[config.mk]
export PLATFORM = ihp-sg13g2
export DESIGN_NAME = wb_tag_arbiter_rr
export DESIGN_NICKNAME = d
export VERILOG_FILES = /design/src/rtl/wb_tag_arbiter_rr.sv
export SDC_FILE = /design/constraint.sdc
export NUM_CORES = 1
export LEC_CHECK = 0
export CORE_ASPECT_RATIO = 1.1
export CORE_MARGIN = 20
export CORE_UTILIZATION = 40
export DETAILED_ROUTE_END_ITERATION = 8
export DONT_BUFFER_PORTS = 1
export PLACE_DENSITY = 0.52
export SYNTH_ARGS = -nofsm -noshare
export SYNTH_HDL_FRONTEND = slang
export SYNTH_SLANG_ARGS = --single-unit
[constraint.sdc]
create_clock -name i_clock -period 2.2 [get_ports i_clock]
set_input_delay 0.44 -clock i_clock [delete_from_list [all_inputs] [get_ports i_clock]]
set_output_delay 0.44 -clock i_clock [all_outputs]
set_load 0.02 [all_outputs]
[src/rtl/wb_tag_arbiter_rr.sv]
// wb_tag_arbiter_rr
//   N-initiator to 1-target tagged Wishbone arbiter. A grant is held for a
//   whole bus cycle (CYC), so multi-beat cycles are never interleaved and each
//   downstream bridge crossing belongs to exactly one initiator.
//   Default build: round-robin arbitration starting after the last owner.
//   With WB_TAG_ARB_FIXED_PRIO_EN defined: fixed priority, lowest index wins.
// Ports
//   i_clock, reset        clock, asynchronous active-high reset
//   m_* (in)              packed initiator requests, initiator k in slice k
//   m_ack (out)           per-initiator acknowledge
//   m_dat_r, m_tgd_r      read data / tag broadcast to all initiators
//   t_* (out)             request muxed from the granted initiator
//   t_ack, t_dat_r, t_tgd_r (in)  target response
module wb_tag_arbiter_rr #(
   parameter int unsigned N_INIT    = 2,
   parameter int unsigned ADR_WIDTH = 32,
   parameter int unsigned DAT_WIDTH = 32,
   parameter int unsigned TGA_WIDTH = 4,
   parameter int unsigned TGD_WIDTH = 4,
   parameter int unsigned TGC_WIDTH = 4
) (
   input  logic                              i_clock,
   input  logic                              reset,
   input  logic [N_INIT*ADR_WIDTH-1:0]       m_adr,
   input  logic [N_INIT*DAT_WIDTH-1:0]       m_dat_w,
   input  logic [N_INIT*TGD_WIDTH-1:0]       m_tgd_w,
   input  logic [N_INIT*TGA_WIDTH-1:0]       m_tga,
   input  logic [N_INIT*TGC_WIDTH-1:0]       m_tgc,
   input  logic [N_INIT*(DAT_WIDTH/8)-1:0]   m_sel,
   input  logic [N_INIT-1:0]                 m_we,
   input  logic [N_INIT-1:0]                 m_cyc,
   input  logic [N_INIT-1:0]                 m_stb,
   output logic [N_INIT-1:0]                 m_ack,
   output logic [DAT_WIDTH-1:0]              m_dat_r,
   output logic [TGD_WIDTH-1:0]              m_tgd_r,
   output logic [ADR_WIDTH-1:0]              t_adr,
   output logic [DAT_WIDTH-1:0]              t_dat_w,
   output logic [TGD_WIDTH-1:0]              t_tgd_w,
   output logic [TGA_WIDTH-1:0]              t_tga,
   output logic [TGC_WIDTH-1:0]              t_tgc,
   output logic [(DAT_WIDTH/8)-1:0]          t_sel,
   output logic                              t_we,
   output logic                              t_cyc,
   output logic                              t_stb,
   input  logic                              t_ack,
   input  logic [DAT_WIDTH-1:0]              t_dat_r,
   input  logic [TGD_WIDTH-1:0]              t_tgd_r
);

   localparam int unsigned SEL_WIDTH = DAT_WIDTH / 8;
   localparam int unsigned GW        = (N_INIT > 1) ? $clog2(N_INIT) : 1;
   localparam int unsigned CW        = GW + 1;

   typedef enum logic {IDLE = 1'b0, BUSY = 1'b1} state_t;

   state_t              state_q, state_d;
   logic [GW-1:0]       grant_q, grant_d;
   logic [GW-1:0]       pick;
   logic [N_INIT-1:0]   req;
   logic                cyc_g;
   logic                stb_g;
`ifndef WB_TAG_ARB_FIXED_PRIO_EN
   logic [GW-1:0]       last_q, last_d;
   logic [CW-1:0]       cand;
   logic                found;
`endif

   assign req = m_cyc & m_stb;

   // Arbitration winner among current requests
`ifdef WB_TAG_ARB_FIXED_PRIO_EN
   always_comb begin
      pick = '0;
      for (int k = N_INIT - 1; k >= 0; k--) begin
         if (req[k]) pick = GW'(k);
      end
   end
`else
   // Search last+1, last+2, ... with wrap; the sum is one bit wider so a
   // single conditional subtract keeps the candidate below N_INIT.
   always_comb begin
      pick  = '0;
      found = 1'b0;
      cand  = '0;
      for (int i = 1; i <= N_INIT; i++) begin
         cand = CW'(last_q) + CW'(i);
         if (cand >= CW'(N_INIT)) cand = cand - CW'(N_INIT);
         for (int k = 0; k < N_INIT; k++) begin
            if (!found && req[k] && (cand == CW'(k))) begin
               found = 1'b1;
               pick  = GW'(k);
            end
         end
      end
   end
`endif

   // Request mux from the granted slice
   always_comb begin
      t_adr   = '0;
      t_dat_w = '0;
      t_tgd_w = '0;
      t_tga   = '0;
      t_tgc   = '0;
      t_sel   = '0;
      t_we    = 1'b0;
      cyc_g   = 1'b0;
      stb_g   = 1'b0;
      for (int k = 0; k < N_INIT; k++) begin
         if (grant_q == GW'(k)) begin
            t_adr   = m_adr  [k*ADR_WIDTH +: ADR_WIDTH];
            t_dat_w = m_dat_w[k*DAT_WIDTH +: DAT_WIDTH];
            t_tgd_w = m_tgd_w[k*TGD_WIDTH +: TGD_WIDTH];
            t_tga   = m_tga  [k*TGA_WIDTH +: TGA_WIDTH];
            t_tgc   = m_tgc  [k*TGC_WIDTH +: TGC_WIDTH];
            t_sel   = m_sel  [k*SEL_WIDTH +: SEL_WIDTH];
            t_we    = m_we[k];
            cyc_g   = m_cyc[k];
            stb_g   = m_stb[k];
         end
      end
   end

   assign m_dat_r = t_dat_r;
   assign m_tgd_r = t_tgd_r;

   // Next state and bus-side outputs
   always_comb begin
      state_d = state_q;
      grant_d = grant_q;
`ifndef WB_TAG_ARB_FIXED_PRIO_EN
      last_d  = last_q;
`endif
      t_cyc   = 1'b0;
      t_stb   = 1'b0;
      m_ack   = '0;
      case (state_q)
         IDLE: begin
            if (|req) begin
               grant_d = pick;
               state_d = BUSY;
            end
         end
         BUSY: begin
            t_cyc = cyc_g;
            t_stb = cyc_g & stb_g;
            for (int k = 0; k < N_INIT; k++) begin
               if (grant_q == GW'(k)) m_ack[k] = t_ack;
            end
            // Owner ended its cycle: release now, re-arbitrate next cycle
            if (!cyc_g) begin
               state_d = IDLE;
`ifndef WB_TAG_ARB_FIXED_PRIO_EN
               last_d  = grant_q;
`endif
            end
         end
         default: state_d = IDLE;
      endcase
   end

   // State registers; last resets to N_INIT-1 so initiator 0 wins first
   always_ff @(posedge i_clock or posedge reset) begin
      if (reset) begin
         state_q <= IDLE;
         grant_q <= '0;
`ifndef WB_TAG_ARB_FIXED_PRIO_EN
         last_q  <= GW'(N_INIT - 1);
`endif
      end else begin
         state_q <= state_d;
         grant_q <= grant_d;
`ifndef WB_TAG_ARB_FIXED_PRIO_EN
         last_q  <= last_d;
`endif
      end
   end

endmodule

==> results.cfg, run 1 <==
[outcome]
status = finished clean

[min_path]
hold_class = reg -> reg

[clocking]
cts_num_sinks = 3
htreeDepth = 1
root_buffer = buf_4
clock_path_buffers = 2
clock_latency_ps = 150
cts_made_buffers = 3
cts_hold_buf = 0
cts_setup_buffers = 0
post_cts_resized = 0
cts_tree = done
clkSlewWorstSetupHoldPaths_ps = 30

[drt]
wire_per_inst_um = 76.1
drtPass1Iterations = 4
drt-initial-drc-count = 54
vias = 963
drc = 0
detail-route-antenna-nets = 0
wl_um = 9280
viasPerCell = 7.89

[sta]
setup_viol = 0
skew_ps = 0.597
fmax_mhz = 575
period_needed_ps = 1740
relSlewSlack = 0.903
worst_slew_pin_slew_ps = 242
fin_hold_ws_ps = 317
rsz0062_at_grt = false
fanout_violations = 0
slew_viol_final = 0
fin_setup_tns_ps = 0
hold_viol_final = 0
fin_crit_sh = 0.790

[layout]
final_cell_mix = 78 x mux2_1, 6 x inv_1, 6 x buf_1
area_delta_synth_final_pct = -17.2
drive_above_1_share = 0.107
num_antenna_cells = 0
area.sequential_um2 = 147
n_fill_cell = 388
layout.nets = 328
final_common_cell = mux2_1
multi_input_area_mm2 = 0.00164

[logic_synthesis]
syn_avg_cell_area_um2 = 16.2
synth_simple_gate_area_frac = 0.0310
synthesis.nets = 357
synth-seq-area-share = 0.0597
synth_top_area_share = 0.575
synth-compound-area-share = 0.0272
synthDistinctLibCells = 15
syn_area_mm2 = 0.00246
synth_comb_area_leader = multiplexers
yosysTopAreaCell = mux2_1
synthMuxAreaShare = 0.607
synthTopCellsByArea = mux2_1 57%, buf_16 13%, buf_1 11%
synthCells = 152
synthXorXnorAreaFrac = 0
ys_seq_elements = 3
ys_warn_count = 1

[global_routing]
top_usage_layer = Metal2
grt_max_degree = 9
grt_util_all_layers = 0.0784
grt_pass1_wl_um = 11100
antenna_found_initial = 0
grtUsagemetal2 = 0.164
grt_use_metal3 = 0.149
grt-ovfl-total = 0
use_metal4 = 0.000703
grt_pass1_vias = 1075

[run]
drv_cap = 0

[placement]
routabilityCongestion = 0.691
numPortBuffers = 0
dpl.hpwl_um = 8780

[setup_path]
path_max_fanout = 8
start_kind = flip-flop
arrival_ps = 1300
critPathRequiredTime_ps = 1760
path_class = reg -> out
cp-end-kind = output pin

[floorplan]
rows = 21
coreArea_mm2 = 0.00591
fp.dieH_um = 122
die_w_um = 115
io_pins = 326
start_util = 0.417
dieArea_mm2 = 0.0140
tapCellCount = 0

[pwr]
power.leakage_nw = 254
p_per_area_mw_per_mm2 = 670
vdd_ir_drop_max_v = 0.00233
## routing by layer
metal	wire length (um)	vias up	part of all wire
Metal5	0	-	0
Metal1	-	444	-
Metal4	40	0	0.0043
Metal2	4270	509	0.46
Metal3	4970	10	0.54
## Yosys cell counts, drive strengths merged
library cell	count
mux2	82
buf	46
inv	5
dfrbpq	3
nor2	3
o21ai	3
a21oi	2
a22oi	2
nand2	2
nand3	2
and2	1
and3	1
## layout make-up
cell class                 instances  share of cell area
multi-input combinational         98               0.804
clock inverter                     1             0.00267
sequential                         3              0.0721
inverter                           5              0.0134
timing repair buffer              12              0.0864
clock buffer                       3              0.0214
## critical path, stage by stage, from the launching register on
cell and delay (ps):
dfrbpq_1 320, buf_8 150, buf_8 90, buf_4 110, buf_1 200, mux2_1 270
## report_power, final
part,total (mW),internal [mW],switching (mW)
registers,0.136,0.106,0.0298
logic,1.16,0.556,0.605
clock network,0.0686,0.0508,0.0176
total,1.37,0.713,0.653
## path summary, 6_finish.rpt
check	start	endpoint	slack [ps]	depth (start not counted)
max	grant_q	t_dat_w[18]	460	5
min	last_q	grant_q	320	2
max reg2reg	grant_q	state_q	1180	4
min reg2reg	last_q	grant_q	320	2
max in group asynchronous	reset	last_q	1710	1
min in group asynchronous	reset	state_q	470	1
## metrics by stage
| stage | utilization | area, um2 | worst slack (ps) | instances | power, mW |
|---|---|---|---|---|---|
| after global placement | 0.337 | 1990 | 656 | 118 | 1.29 |
| after CTS | 0.345 | 2040 | 438 | 122 | 1.38 |
| final | 0.345 | 2040 | 462 | 122 | 1.37 |
| after detailed placement | 0.337 | 1990 | 607 | 118 | 1.30 |
| after global routing | 0.345 | 2040 | 387 | 122 | 1.42 |
| after floorplan | - | 2460 | 990 | 152 | 1.42 |
## state kept, by name, indices dropped and copies added (netlist names)
name,count
grant_q,1
last_q,1
state_q,1
## kinds of logic after synthesis
| group | Yosys count |
|---|---|
| buf+inv | 51 |
| mux | 82 |
| flops | 3 |
| compound gates | 7 |
| simple gates | 9 |
(Power assumes the default switching activity.)
==> run 2: changes to the inputs <==
- clock period: 2.2 -> 1.7 ns (I/O delays scaled with it)
==> run 2 against run 1 <==
  * Sequential share of layout area is 0.18 points lower
  * Hold slack worse by 13 ps
  * First-iteration DRC count is 22% higher
  * Cell area is 2.6% higher
  * Non-clock buffer count increased by 5
  * Sequential power is 26% higher
  * Power increased by 32%
  * Clock power increased by 29%
  * Critical path type unchanged
  * Largest cell class unchanged
==> results.cfg, run 2 (synthesized netlist as in run 1, its figures left out) <==
[sta]
fin_setup_tns_ps = 0
fin_crit_sh = 0.879
hold_viol_final = 0
fmax_mhz = 669
relSlewSlack = 0.915
fin_hold_ws_ps = 304
rsz0062_at_grt = false
period_needed_ps = 1490
setup_viol = 0
worst_slew_pin_slew_ps = 213
fanout_violations = 0
skew_ps = 0.776
slew_viol_final = 0

[global_routing]
grt-ovfl-total = 0
grt_max_degree = 9
use_metal4 = 0.000703
grt_pass1_wl_um = 11100
antenna_found_initial = 0
grt_use_metal3 = 0.146
grt_util_all_layers = 0.0775
grtUsagemetal2 = 0.165
top_usage_layer = Metal2
grt_pass1_vias = 1102

[setup_path]
path_class = reg -> out
r2r_cells = 5
path_max_fanout = 8
r2r-end = grant_q
worstReg2RegStart = grant_q
critPathLaunch = grant_q
arrival_ps = 1150
rrSetupSlack_ps = 670
start_kind = flip-flop
cp-end-kind = output pin
critPathRequiredTime_ps = 1360

[floorplan]
rows = 21
io_pins = 326
dieArea_mm2 = 0.0140
tapCellCount = 0
coreArea_mm2 = 0.00591
start_util = 0.417
fp.dieH_um = 122
die_w_um = 115

[clocking]
clock_latency_ps = 150
cts_made_buffers = 3
cts_hold_buf = 0
cts_num_sinks = 3
root_buffer = buf_4
cts_tree = done
clkSlewWorstSetupHoldPaths_ps = 30
htreeDepth = 1
post_cts_resized = 0
clock_path_buffers = 2
cts_setup_buffers = 0

[layout]
layout.nets = 333
top_regs = grant_q x1, last_q x1, state_q x1
final_cell_mix = 78 x mux2_1, 7 x buf_1, 6 x inv_1, 6 x buf_8
fin_util = 0.354
stdcell_count = 127
final_common_cell = mux2_1
area_delta_synth_final_pct = -15.1
drive_above_1_share = 0.134
num_antenna_cells = 0

[min_path]
hold_class = in -> reg
hold_start = m_cyc[1]
hold_path_end = grant_q
min_path_cells = 2

[placement]
dp.cells = 123
dpl.hpwl_um = 8570
numPortBuffers = 0
routabilityCongestion = 0.691

[drt]
drt-initial-drc-count = 66
detail-route-antenna-nets = 0
vias = 997
wl_um = 9080
wire_per_inst_um = 71.5
drtPass1Iterations = 4
drc = 0
viasPerCell = 7.85

[pwr]
power.leakage_nw = 252
vdd_ir_drop_max_v = 0.00277
power_mw = 1.80
p_per_area_mw_per_mm2 = 863

[outcome]
status = finished clean

[run]
drv_cap = 0
-- run 2: changes by cell type in the layout (fill, tap and decap cells not counted) --
| cell | before | now |
|---|---|---|
| buf_1 | 6 | 7 |
| buf_8 | 5 | 6 |
| buf_4 | 4 | 3 |
| buf_2 | 0 | 4 |
-- run 2: layer usage --
layer,share of wire,up-vias,routed length [um]
Metal5,0,-,0
Metal4,0.0095,0,86
Metal3,0.53,22,4850
Metal2,0.46,517,4150
Metal1,-,458,-
-- run 2: layout make-up --
cell class,instances,area (um2)
clock buffer,3,43.5
clock inverter,1,5.44
fill,378,3820
inverter,5,27.2
multi-input combinational,98,1640
sequential,3,147
timing repair buffer,17,229
-- run 2: how the worst max path moves through the flow --
stage,depth (start not counted),endpoint
floorplan,3,t_stb
global placement,5,t_sel[2]
detailed placement,5,t_dat_w[20]
CTS,3,t_dat_w[22]
global route,6,t_stb
finish,3,t_dat_w[22]
-- run 2: where the power goes --
| group | switching (mW) | internal (mW) |
|---|---|---|
| logic | 0.793 | 0.752 |
| clock network | 0.0224 | 0.0657 |
| registers | 0.0343 | 0.137 |
| total | 0.850 | 0.954 |
-- run 2: critical path, cell delays in order, from the launching register on --
cell and delay (ps):
dfrbpq_1 300, buf_1 230, buf_1 210, mux2_1 260
-- run 2: stage by stage --
| stage | instance area [um2] | setup slack, ps |
|---|---|---|
| 5_1_grt | 2090 | 108 |
| 2_1_floorplan | 2460 | 690 |
| 4_1_cts | 2090 | 190 |
| 3_5_place_dp | 2040 | 363 |
| 3_3_place_gp | 2040 | 392 |
| 6_report | 2090 | 205 |
